## src/rtl/logic_unit_arbiter_pkg.sv

```systemverilog
// Shared definitions for the two-requester logic-unit arbiter: opcodes,
// opcode width and result-slot states.
package logic_unit_arbiter_pkg;

   localparam int OP_W = 3;

   typedef enum logic [OP_W-1:0] {
      OP_AND  = 3'd0,
      OP_OR   = 3'd1,
      OP_XOR  = 3'd2,
      OP_NAND = 3'd3,
      OP_NOR  = 3'd4,
      OP_XNOR = 3'd5
   } op_e;

   typedef enum logic {
      ST_EMPTY = 1'b0,
      ST_FULL  = 1'b1
   } slot_state_e;

endpackage

```

## src/rtl/logic_unit_arbiter_if.sv

```systemverilog
// Request/response bundle between the two sequencers, the arbiter and the
// result consumer; master drives requests and resp_ready, slave is the arbiter.
interface logic_unit_arbiter_if
   import logic_unit_arbiter_pkg::*;
#(
   parameter int WIDTH = 8
);

   logic             req0_valid;
   logic             req0_ready;
   logic [WIDTH-1:0] req0_a;
   logic [WIDTH-1:0] req0_b;
   logic [OP_W-1:0]  req0_op;

   logic             req1_valid;
   logic             req1_ready;
   logic [WIDTH-1:0] req1_a;
   logic [WIDTH-1:0] req1_b;
   logic [OP_W-1:0]  req1_op;

   logic             resp_valid;
   logic             resp_ready;
   logic [WIDTH-1:0] resp_data;
   logic             resp_id;
   logic             resp_err;

   modport master (
      output req0_valid, req0_a, req0_b, req0_op,
      input  req0_ready,
      output req1_valid, req1_a, req1_b, req1_op,
      input  req1_ready,
      input  resp_valid, resp_data, resp_id, resp_err,
      output resp_ready
   );

   modport slave (
      input  req0_valid, req0_a, req0_b, req0_op,
      output req0_ready,
      input  req1_valid, req1_a, req1_b, req1_op,
      output req1_ready,
      output resp_valid, resp_data, resp_id, resp_err,
      input  resp_ready
   );

endinterface

```

## src/rtl/logic_op_unit.sv

```systemverilog
// Combinational bitwise-logic datapath; output forced to zero when not enabled,
// illegal flags opcodes 6 and 7 (which also yield zero).
module logic_op_unit
   import logic_unit_arbiter_pkg::*;
#(
   parameter int WIDTH = 8
) (
   input  logic [WIDTH-1:0] a,
   input  logic [WIDTH-1:0] b,
   input  logic [OP_W-1:0]  op,
   input  logic             en,
   output logic [WIDTH-1:0] y,
   output logic             illegal
);

   always_comb begin
      y       = '0;
      illegal = 1'b0;
      if (en) begin
         case (op)
            OP_AND:  y = a & b;
            OP_OR:   y = a | b;
            OP_XOR:  y = a ^ b;
            OP_NAND: y = ~(a & b);
            OP_NOR:  y = ~(a | b);
            OP_XNOR: y = ~(a ^ b);
            default: illegal = 1'b1;
         endcase
      end
   end

endmodule

```

## src/rtl/logic_unit_arbiter.sv

```systemverilog
// Round-robin arbiter sharing one logic_op_unit between two requesters, with a
// single registered result slot tagged by requester id.
module logic_unit_arbiter
   import logic_unit_arbiter_pkg::*;
#(
   parameter int WIDTH = 8
) (
   input  logic                 clk,
   input  logic                 rst_n,
   logic_unit_arbiter_if.slave  bus
);

   slot_state_e      state_q;
   slot_state_e      state_d;
   logic             ptr_q;
   logic             slot_free;
   logic             grant0;
   logic             grant1;
   logic             accept;
   logic             gnt_id;
   logic [WIDTH-1:0] op_a;
   logic [WIDTH-1:0] op_b;
   logic [OP_W-1:0]  op_sel;
   logic [WIDTH-1:0] op_y;
   logic             op_illegal;
   logic [WIDTH-1:0] data_q;
   logic             id_q;
   logic             err_q;

   // Grants depend only on valids, pointer and slot state, never on the other ready.
   always_comb begin
      slot_free = (state_q == ST_EMPTY) || bus.resp_ready;
      grant0    = rst_n && slot_free && bus.req0_valid && (!bus.req1_valid || !ptr_q);
      grant1    = rst_n && slot_free && bus.req1_valid && (!bus.req0_valid ||  ptr_q);
      accept    = grant0 || grant1;
      gnt_id    = grant1;
      op_a      = grant1 ? bus.req1_a  : bus.req0_a;
      op_b      = grant1 ? bus.req1_b  : bus.req0_b;
      op_sel    = grant1 ? bus.req1_op : bus.req0_op;
   end

   logic_op_unit #(
      .WIDTH (WIDTH)
   ) u_op (
      .a       (op_a),
      .b       (op_b),
      .op      (op_sel),
      .en      (accept),
      .y       (op_y),
      .illegal (op_illegal)
   );

   always_comb begin
      state_d = state_q;
      case (state_q)
         ST_EMPTY: if (accept) state_d = ST_FULL;
         ST_FULL:  if (bus.resp_ready && !accept) state_d = ST_EMPTY;
         default:  state_d = ST_EMPTY;
      endcase
   end

   always_ff @(posedge clk) begin
      if (!rst_n) begin
         state_q <= ST_EMPTY;
         ptr_q   <= 1'b0;
         data_q  <= '0;
         id_q    <= 1'b0;
         err_q   <= 1'b0;
      end else begin
         state_q <= state_d;
         if (accept) begin
            data_q <= op_y;
            id_q   <= gnt_id;
            err_q  <= op_illegal;
            ptr_q  <= ~gnt_id;
         end
      end
   end

   assign bus.req0_ready = grant0;
   assign bus.req1_ready = grant1;
   assign bus.resp_valid = (state_q == ST_FULL);
   assign bus.resp_data  = data_q;
   assign bus.resp_id    = id_q;
   assign bus.resp_err   = err_q;

endmodule

```

## src/flat_wrapper.sv

```systemverilog
// flat-port wrapper written by rule: the top's interface ports become plain ports
module logic_unit_arbiter_flat import logic_unit_arbiter_pkg::*;
#(
   parameter int WIDTH = 8
)
  (clk, rst_n, bus_req0_valid, bus_req0_a, bus_req0_b, bus_req0_op, bus_req0_ready, bus_req1_valid, bus_req1_a, bus_req1_b, bus_req1_op, bus_req1_ready, bus_resp_valid, bus_resp_data, bus_resp_id, bus_resp_err, bus_resp_ready);
  logic_unit_arbiter_if #(.WIDTH(WIDTH)) bus_i ();
  input  logic clk;
  input  logic rst_n;
  input wire logic [$bits(bus_i.req0_valid)-1:0] bus_req0_valid;
  input wire logic [$bits(bus_i.req0_a)-1:0] bus_req0_a;
  input wire logic [$bits(bus_i.req0_b)-1:0] bus_req0_b;
  input wire logic [$bits(bus_i.req0_op)-1:0] bus_req0_op;
  output wire logic [$bits(bus_i.req0_ready)-1:0] bus_req0_ready;
  input wire logic [$bits(bus_i.req1_valid)-1:0] bus_req1_valid;
  input wire logic [$bits(bus_i.req1_a)-1:0] bus_req1_a;
  input wire logic [$bits(bus_i.req1_b)-1:0] bus_req1_b;
  input wire logic [$bits(bus_i.req1_op)-1:0] bus_req1_op;
  output wire logic [$bits(bus_i.req1_ready)-1:0] bus_req1_ready;
  output wire logic [$bits(bus_i.resp_valid)-1:0] bus_resp_valid;
  output wire logic [$bits(bus_i.resp_data)-1:0] bus_resp_data;
  output wire logic [$bits(bus_i.resp_id)-1:0] bus_resp_id;
  output wire logic [$bits(bus_i.resp_err)-1:0] bus_resp_err;
  input wire logic [$bits(bus_i.resp_ready)-1:0] bus_resp_ready;
  assign bus_i.req0_valid = bus_req0_valid;
  assign bus_i.req0_a = bus_req0_a;
  assign bus_i.req0_b = bus_req0_b;
  assign bus_i.req0_op = bus_req0_op;
  assign bus_req0_ready = bus_i.req0_ready;
  assign bus_i.req1_valid = bus_req1_valid;
  assign bus_i.req1_a = bus_req1_a;
  assign bus_i.req1_b = bus_req1_b;
  assign bus_i.req1_op = bus_req1_op;
  assign bus_req1_ready = bus_i.req1_ready;
  assign bus_resp_valid = bus_i.resp_valid;
  assign bus_resp_data = bus_i.resp_data;
  assign bus_resp_id = bus_i.resp_id;
  assign bus_resp_err = bus_i.resp_err;
  assign bus_i.resp_ready = bus_resp_ready;
  logic_unit_arbiter #(.WIDTH(WIDTH)) u_core (.clk(clk), .rst_n(rst_n), .bus(bus_i));
endmodule
```

## config.mk

```make
export PLATFORM = ihp-sg13g2
export DESIGN_NAME = logic_unit_arbiter_flat
export DESIGN_NICKNAME = d
export VERILOG_FILES = /design/src/rtl/logic_unit_arbiter_pkg.sv /design/src/rtl/logic_unit_arbiter_if.sv /design/src/rtl/logic_op_unit.sv /design/src/rtl/logic_unit_arbiter.sv /design/src/flat_wrapper.sv
export SDC_FILE = /design/constraint.sdc
export NUM_CORES = 1
export LEC_CHECK = 0
export ABC_AREA = 0
export BUFFER_PORTS_ARGS = -buffer_cell sg13g2_buf_2
export CORE_AREA = 18 18 95 98
export CTS_BUF_LIST = sg13g2_buf_4
export DETAILED_ROUTE_END_ITERATION = 8
export DIE_AREA = 0 0 113 116
export PLACE_DENSITY = 0.65
export SLEW_MARGIN = 20
export SYNTH_ARGS = -nofsm -noshare
export SYNTH_HDL_FRONTEND = slang
export SYNTH_HIERARCHICAL = 1
export SYNTH_SLANG_ARGS = --single-unit
export TNS_END_PERCENT = 50
```

## constraint.sdc

```tcl
create_clock -name clk -period 2 [get_ports clk]
set_clock_uncertainty 0.1 [all_clocks]
set_input_delay 0.2 -clock clk [delete_from_list [all_inputs] [get_ports clk]]
set_output_delay 0.2 -clock clk [all_outputs]
set_load 0.02 [all_outputs]
```

==> metrics.yaml, run 1 <==
synth:
  syn_area_um2: 2310
  syn_area_per_cell_um2: 13.7
  synth_compound_area_frac: 0.133
  synthSimpleGateAreaFrac: 0.320
  synthMuxAreaShare: 0.221
  synthCells: 168
  ys_types: 26
  synthXorXnorAreaFrac: 0
  synth_comb_area_leader: "simple AND/OR/NAND/NOR gates"
  seq_area_frac_synth: 0.255
  synthFlopType: "dfrbpq_1"
  yosys_warnings: 5
  synth-seq-cells: 12
final_layout:
  finalNetCount: 285
  syn2layout_area_growth_pct: 26.0
  regArea_um2: 588
  multi_input_area_um2: 1560
  diodes: 0
  final_cell_mix: "buf_2 (56), mux2_1 (27), nor2_1 (24)"
  num-fill-cells: 361
  layout-drive-gt1-share: 0.296
  final_common_cell: "buf_2"
  final_cells: 240
timing:
  rsz0062_at_grt: "no"
  tns_ps: 0
  hold_viol_final: 0
  relSlewSlack: 0.895
  fin_crit_sh: 0.850
  setup_viol: 0
  worst_pin_slew_ps: 262
  fmax_ghz: 0.588
  maxSlewViolCount: 0
  fanout_violations: 0
  finalCriticalPeriod_ps: 1700
global_route:
  grt_pass1_vias: 1359
  top_usage_layer: "Metal2"
  grt_use_total: 0.0523
  grt.metal2_usage: 0.114
  grt_overflow_total: 0
  use_metal4: 0
  gr-usage-metal3: 0.0966
  antenna_found_initial: 0
  grt_max_degree: 9
  grt_first_pass_wirelength_um: 7830
routing:
  routed_via_density: 5.39
  drt-total-wl_um: 4980
  detail_route.iter0.violations: 88
  final_antenna_net_count: 0
  drc: 0
  drt-wirelength-per-cell_um: 20.8
  firstDrtPassIters: 4
  dr_total_vias: 1293
setup_path:
  cpLargestDelayFamily: "simple AND/OR/NAND/NOR gates"
  critPathMaxStageDelay_ps: 220
  cp_max_fo: 8
  cp_slowest_cell: "mux2_1"
  cpMostUsedCell: "mux2_1"
  crit_buf_inv: 3
  crit_arrival_ps: 1660
  start_kind: "flop"
  worstPathRequired_ps: 1950
  crit_chain: "nand2b_2 > nand4_1 > buf_4 > buf_2 > buf_1 > mux2_1 > and2_1 > nor4_1 > nor2_1 > a21oi_2 > mux2_1"
  end_kind: "flop"
  crit_type: "flop to flop"
outcome:
  status: "finished clean"
power:
  powerDensity_nw_per_um2: 224
  ir_drop_mv: 1.75
  power.leakage_nw: 192
  power_uw: 652
floorplanning:
  die_y_um: 116
  initial_core_util: 0.400
  io_pins: 56
  dieArea_um2: 13100
  die_width_um: 113
  row_count: 20
  taps: 0
  core_um2: 5770
clock_network:
  cts_tree: "built"
  cts_root_buf: "buf_4"
  cts_resized: 0
  htreeDepth: 1
  clockBufferDepth: 2
  cts_made_buffers: 3
  clk_pin_slew_ps: 40
  cts_setup_buffers: 0
  cts_hold_buf: 0
  cts_sinks: 12
  clock_latency_ps: 170
placement:
  dp_hpwl_um: 4170
  place.gp.congestion: 0.547
  io_buffers: 55
  placedCellCount: 237
min_path:
  hp-class: "primary input to flop"
job:
  drv_cap: 0
## layer usage
layer	routed length, um	up-vias
Metal1	-	723
Metal2	2430	558
Metal3	2510	12
Metal4	35	0
Metal5	0	-
## Yosys cell counts (2+ instances only)
master | number | area, um2
buf_4 | 4 | 58.1
nor2_1 | 24 | 174
nand2_1 | 9 | 65.3
nand4_1 | 2 | 21.8
mux2_1 | 27 | 490
and2_1 | 18 | 163
dfrbpq_1 | 12 | 588
a21oi_1 | 9 | 81.6
a221oi_1 | 2 | 29.0
buf_2 | 4 | 36.3
nand2b_2 | 2 | 29.0
nand2b_1 | 8 | 72.6
a22oi_1 | 8 | 86.8
nor4_1 | 8 | 87.1
a21oi_2 | 7 | 102
or2_1 | 9 | 81.6
inv_1 | 6 | 32.7
## logic make-up after synthesis
| group | Yosys count |
|---|---|
| AO/OA/AOI/OAI | 27 |
| multiplexers | 28 |
| other | 1 |
| AND/OR/NAND/NOR | 84 |
| buffers and inverters | 16 |
| flip-flops | 12 |
## worst paths after layout
check,from,to,slack [ps],cells past startpoint
worst max register to register,u_core/bus.resp_valid,u_core/bus.resp_data[0],300,11
worst min-delay path,rst_n,u_core/bus.resp_valid,130,3
worst max-delay path,u_core/bus.resp_valid,u_core/bus.resp_data[0],300,11
worst min register to register,u_core/bus.resp_id,u_core/bus.resp_id,200,2
## worst register-to-register path, delay by kind of cell, from the launching register on
| kind | cells | stage delay [ps] |
|---|---|---|
| simple gates | 5 | 460 |
| buf+inv | 3 | 420 |
| mux | 2 | 330 |
| flops | 1 | 200 |
| compound gates | 1 | 80 |
## through the flow
stage	worst slack (ps)	cell area, um2	hold slack (ps)	utilization
floorplan	408	2390	185	-
global placement	233	2870	209	0.497
detailed placement	189	2870	185	0.497
CTS	280	2910	123	0.504
global route	167	2910	148	0.504
finish	299	2910	130	0.504
## area by class of cell
type | instances | share of cell area
tie | 12 | 0.0299
multi-input combinational | 139 | 0.535
sequential | 12 | 0.202
timing repair buffer | 68 | 0.207
inverter | 6 | 0.0112
clock buffer | 3 | 0.0150
## where the power goes
group	switching (mW)	internal (mW)
Clock	0.0484	0.0552
Sequential	0.00428	0.343
Combinational	0.100	0.101
Total	0.153	0.499
## registers in the layout (all words and copies together) (netlist names)
name / count
u_core/bus.resp_data: 8
u_core/bus.resp_valid: 1
u_core/bus.resp_err: 1
u_core/bus.resp_id: 1
u_core/ptr_q: 1
Power figures use the tool's default switching activity.
==> inputs of run 2 (changes only) <==
--- a/config.mk
+++ b/config.mk
@@ -6,12 +6,13 @@
 export NUM_CORES = 1
 export LEC_CHECK = 0
 export ABC_AREA = 0
+export ABC_CLOCK_PERIOD_IN_PS = 1520
 export BUFFER_PORTS_ARGS = -buffer_cell sg13g2_buf_2
 export CORE_AREA = 18 18 95 98
 export CTS_BUF_LIST = sg13g2_buf_4
 export DETAILED_ROUTE_END_ITERATION = 8
 export DIE_AREA = 0 0 113 116
-export PLACE_DENSITY = 0.65
+export PLACE_DENSITY = 0.68
 export SLEW_MARGIN = 20
 export SYNTH_ARGS = -nofsm -noshare
 export SYNTH_HDL_FRONTEND = slang
==> constraint.sdc (replaced) <==
create_clock -name clk -period 1.52 [get_ports clk]
set_clock_uncertainty 0.1 [all_clocks]
set_input_delay 0.152 -clock clk [delete_from_list [all_inputs] [get_ports clk]]
set_output_delay 0.152 -clock clk [all_outputs]
set_load 0.02 [all_outputs]
==> run 2 against run 1 <==
Net effect:
- the flow now finishes with violations (setup timing)
- sequential share of layout area down 3.0 points
- power up 45%
- utilization up 9.2 points
- worst setup slack worse by 350 ps
- clock power up 39%
- combinational power up 70%
- global-route usage up 0.52 points
- largest cell class unchanged
==> metrics.yaml, run 2 (synthesis results as in run 1) <==
outcome:
  status: "finished with violations"
  violations: "setup timing"
final_layout:
  finalNetCount: 320
  layout-drive-gt1-share: 0.391
  final_cell_mix: "buf_2 (62), buf_1 (32), mux2_1 (24)"
  final_common_cell: "buf_2"
  largest_reg_flops: 8
  syn2layout_area_growth_pct: 49.1
  post-route-util: 0.597
  diodes: 0
  final_area_um2: 3440
power:
  swShare: 0.246
  pwr-share-seq: 0.485
  clock_power_share: 0.153
  ir_drop_mv: 1.67
  power.leakage_nw: 165
  internal-power_uw: 712
  combPwrFrac: 0.362
  powerDensity_nw_per_um2: 274
  switchingPower_uw: 232
clock_network:
  clk_pin_slew_ps: 50
  cts_made_buffers: 3
  clock_latency_ps: 170
  htreeDepth: 1
  cts_tree: "built"
  cts_sinks: 12
  clockBufferDepth: 2
  cts_root_buf: "buf_4"
placement:
  dp_hpwl_um: 4370
  place_area_um2: 3110
  io_buffers: 55
  place.gp.congestion: 0.505
timing:
  setup_ws_ps: -48.6
  fanout_violations: 0
  setup_viol: 8
  relSlewSlack: 0.900
  finalCriticalPeriod_ps: 1570
  fin_crit_sh: 1.03
  worst_pin_slew_ps: 251
  hold_viol_final: 0
  rsz0062_at_grt: "yes"
  fmax_ghz: 0.638
  whs_ps: 171
  maxSlewViolCount: 0
global_route:
  grt_use_total: 0.0575
  grt_pass1_vias: 1424
  grt_overflow_total: 0
  grt_first_pass_wirelength_um: 8650
  antenna_found_initial: 0
  grt_max_degree: 9
routing:
  drt-total-wl_um: 5550
  routed_via_density: 5.20
  final_antenna_net_count: 0
  firstDrtPassIters: 4
  dr_total_vias: 1434
  metal2Wirelength_um: 3310
  route.metal4.wl_um: 82
  routed.top_layer: "Metal4"
  detail_route.iter0.violations: 68
  drc: 0
  metal3_length_um: 2160
  drt-wirelength-per-cell_um: 20.1
floorplanning:
  taps: 0
  initial_core_util: 0.400
  core_um2: 5770
  dieArea_um2: 13100
  io_pins: 56
  row_count: 20
  die_y_um: 116
  die_width_um: 113
setup_path:
  cp_max_fo: 8
  critPathMaxStageDelay_ps: 190
  end_kind: "flop"
  worstPathRequired_ps: 1480
  crit_arrival_ps: 1530
  crit_chain: "nand2b_1 > nand4_1 > buf_4 > mux2_2 > buf_8 > buf_16 > nor2_2 > a22oi_1 > or2_1 > a21oi_2 > mux2_1"
  crit_type: "flop to flop"
  cp_slowest_cell: "dfrbpq_2"
  start_kind: "flop"
min_path:
  hp-class: "primary input to flop"
job:
  drv_cap: 0
run 2: path summary, 6_finish.rpt:
check	end	slack [ps]	cells after the start	startpoint
max	u_core/bus.resp_data[7]	-50	11	u_core/ptr_q
min reg2reg	u_core/bus.resp_id	200	2	u_core/bus.resp_id
min	u_core/ptr_q	170	4	bus_req0_valid
max reg2reg	u_core/bus.resp_data[7]	-50	11	u_core/ptr_q
run 2: cell type report:
cell class,instances,area [um2]
sequential,12,591
timing repair buffer,103,1010
inverter,6,32.7
clock inverter,1,5.44
tie,12,87.1
multi-input combinational,139,1670
clock buffer,3,43.5
fill,337,2330
run 2: repair_timing:
item	CTS	global route
setup buffers	7	4
hold buffers	0	0
pin swaps	6	7
resized for setup	15	15
setup endpoints to repair	8	8
run 2: layer usage:
metal   vias to the layer above  GRT usage
Metal5                        -          0
Metal2                      616      0.152
Metal3                       21     0.0845
Metal4                        0          0
Metal1                      797          -
run 2: power by group through the flow:
stage / registers (mW) / clock network, mW / logic, mW
after floorplan: 0.473 / 0 / 0.180
after CTS: 0.458 / 0.151 / 0.315
after global placement: 0.463 / 0 / 0.293
after detailed placement: 0.464 / 0 / 0.296
final: 0.458 / 0.145 / 0.342
after global routing: 0.459 / 0.166 / 0.373
run 2: worst max-delay path: cells and delay by family, from the launching register on:
kind | cells | cell delay, ps
compound gates | 2 | 150
flops | 1 | 190
simple gates | 4 | 390
buf+inv | 3 | 310
mux | 2 | 300
run 2: through the flow:
step	setup TNS [ps]	power, mW	setup slack, ps	cells
CTS	-169	0.923	-30.0	272
detailed placement	-700	0.759	-104	261
finish	-252	0.945	-48.6	276
global placement	-677	0.756	-99.1	261
global route	-1120	0.998	-156	276
floorplan	-250	0.653	-35.7	179
==> inputs of run 3 (changes only) <==
--- a/config.mk
+++ b/config.mk
@@ -6,13 +6,15 @@
 export NUM_CORES = 1
 export LEC_CHECK = 0
 export ABC_AREA = 0
-export ABC_CLOCK_PERIOD_IN_PS = 1520
+export ABC_CLOCK_PERIOD_IN_PS = 1700
 export BUFFER_PORTS_ARGS = -buffer_cell sg13g2_buf_2
 export CORE_AREA = 18 18 95 98
 export CTS_BUF_LIST = sg13g2_buf_4
+export CTS_CLUSTER_SIZE = 8
 export DETAILED_ROUTE_END_ITERATION = 8
 export DIE_AREA = 0 0 113 116
-export PLACE_DENSITY = 0.68
+export PLACE_DENSITY = 0.65
+export SKIP_CTS_REPAIR_TIMING = 1
 export SLEW_MARGIN = 20
 export SYNTH_ARGS = -nofsm -noshare
 export SYNTH_HDL_FRONTEND = slang
==> constraint.sdc (replaced) <==
create_clock -name clk -period 1.7 [get_ports clk]
set_clock_uncertainty 0.1 [all_clocks]
set_input_delay 0.17 -clock clk [delete_from_list [all_inputs] [get_ports clk]]
set_output_delay 0.17 -clock clk [all_outputs]
set_load 0.02 [all_outputs]
==> run 3 against run 2 <==
Net effect:
- the run now ends clean
- clock-buffer cell count unchanged
- final area decreased by 11%
- first-iteration DRC count increased by 8.8%
- register-to-register slack improved by 170 ps
- combinational power decreased by 25%
- sequential share of layout area increased by 2.0 points
- worst hold slack got worse by 56 ps
- critical path depth unchanged
- highest routed layer unchanged
==> metrics.yaml, run 3 (synthesis results as in run 1) <==
outcome:
  status: "finished clean"
setup_path:
  crit_arrival_ps: 1540
  worstPathRequired_ps: 1660
  cp_max_fo: 8
  crit_type: "flop to flop"
  end_kind: "flop"
  start_kind: "flop"
timing:
  tns_ps: 0
  fin_crit_sh: 0.930
  setup_ws_ps: 119
  relSlewSlack: 0.898
  worst_pin_slew_ps: 257
  fmax_ghz: 0.632
  maxSlewViolCount: 0
  hold_viol_final: 0
  setup_viol: 0
  fanout_violations: 0
  rsz0062_at_grt: "yes"
  finalCriticalPeriod_ps: 1580
routing:
  drt-total-wl_um: 5040
  detail_route.iter0.violations: 74
  metal2Wirelength_um: 2510
  dr_total_vias: 1304
  metal3_length_um: 2520
  drt-wirelength-per-cell_um: 20.3
  final_antenna_net_count: 0
  route.metal4.wl_um: 4
  routed_via_density: 5.26
  drc: 0
  firstDrtPassIters: 4
clock_network:
  clock_latency_ps: 170
  cts_made_buffers: 3
  cts_sinks: 12
  cts_tree: "built"
  clockBufferDepth: 2
  clk_pin_slew_ps: 40
  cts_root_buf: "buf_4"
  htreeDepth: 1
global_route:
  grt_overflow_total: 0
  grt_max_degree: 9
  grt_first_pass_wirelength_um: 8050
  grt_use_total: 0.0528
  antenna_found_initial: 0
  grt_pass1_vias: 1429
placement:
  pre_cts_ws_ps: 31.9
  place.gp.congestion: 0.549
  dp_hpwl_um: 4140
  io_buffers: 55
  place_area_um2: 2900
final_layout:
  layout-drive-gt1-share: 0.375
  final_common_cell: "buf_2"
  diodes: 0
  final_area_um2: 3080
  syn2layout_area_growth_pct: 33.2
  finalNetCount: 293
  num-fill-cells: 341
  largest_reg_flops: 8
  final_cell_mix: "buf_2 (61), mux2_1 (23), nor2_1 (23)"
floorplanning:
  die_y_um: 116
  row_count: 20
  dieArea_um2: 13100
  core_um2: 5770
  die_width_um: 113
  taps: 0
  io_pins: 56
  initial_core_util: 0.400
power:
  powerDensity_nw_per_um2: 257
  power_uw: 790
  power.leakage_nw: 185
  ir_drop_mv: 2.52
min_path:
  hp-class: "primary input to flop"
job:
  drv_cap: 0
==> run 3: changes by cell type in the layout (fill, tap and decap cells not counted), moves of 2 or more <==
cell,previous run,this run
a21oi_1,3,5
a21oi_2,13,11
nor2_1,18,23
buf_1,32,11
buf_4,5,7
buf_8,6,0
nor2_2,6,1
==> run 3: metal layers <==
layer | GRT usage | share of wire
Metal3 | 0.0960 | 0.50
Metal4 | 0 | 0.00079
Metal2 | 0.117 | 0.50
Metal5 | 0 | 0
==> run 3: cell type report <==
| class | count | area, um2 | area share |
|---|---|---|---|
| multi-input cells | 139 | 1630 | 0.531 |
| repair buffers | 76 | 691 | 0.225 |
| flip-flops and latches | 12 | 590 | 0.192 |
| tie cells | 12 | 87.1 | 0.0283 |
| clock buffers | 3 | 43.5 | 0.0142 |
| inverters | 6 | 32.7 | 0.0106 |
==> run 3: through the flow <==
| step | std cells | utilization | hold slack (ps) |
|---|---|---|---|
| after floorplan | 179 | - | 185 |
| after detailed placement | 241 | 0.503 | 188 |
| after global routing | 248 | 0.533 | 125 |
| after CTS | 244 | 0.511 | 107 |
| after global placement | 241 | 0.503 | 184 |
| final | 248 | 0.533 | 116 |
==> run 3: report_power, final <==
group | total [mW] | switching [mW] | internal (mW)
Combinational | 0.255 | 0.124 | 0.131
Clock | 0.125 | 0.0601 | 0.0650
Sequential | 0.409 | 0.00527 | 0.404
==> run 3: path summary, 6_finish.rpt <==
| path | endpoint | slack [ps] | startpoint | depth (start not counted) |
|---|---|---|---|---|
| worst max register to register | u_core/bus.resp_data[7] | 120 | u_core/ptr_q | 11 |
| worst min register to register | u_core/bus.resp_id | 200 | u_core/bus.resp_id | 2 |
| worst max-delay path | u_core/bus.resp_data[7] | 120 | u_core/ptr_q | 11 |
| worst min-delay path | u_core/ptr_q | 120 | bus_req0_valid | 3 |
==> run 3: critical path, cell delays in order (launching register included) <==
cell,delay [ps]
dfrbpq_2,200
nand2b_1,80
nand4_1,120
buf_4,130
buf_4,100
buf_2,100
mux2_1,150
and2_1,90
nor4_1,130
nor2_1,80
a21oi_2,70
mux2_1,110
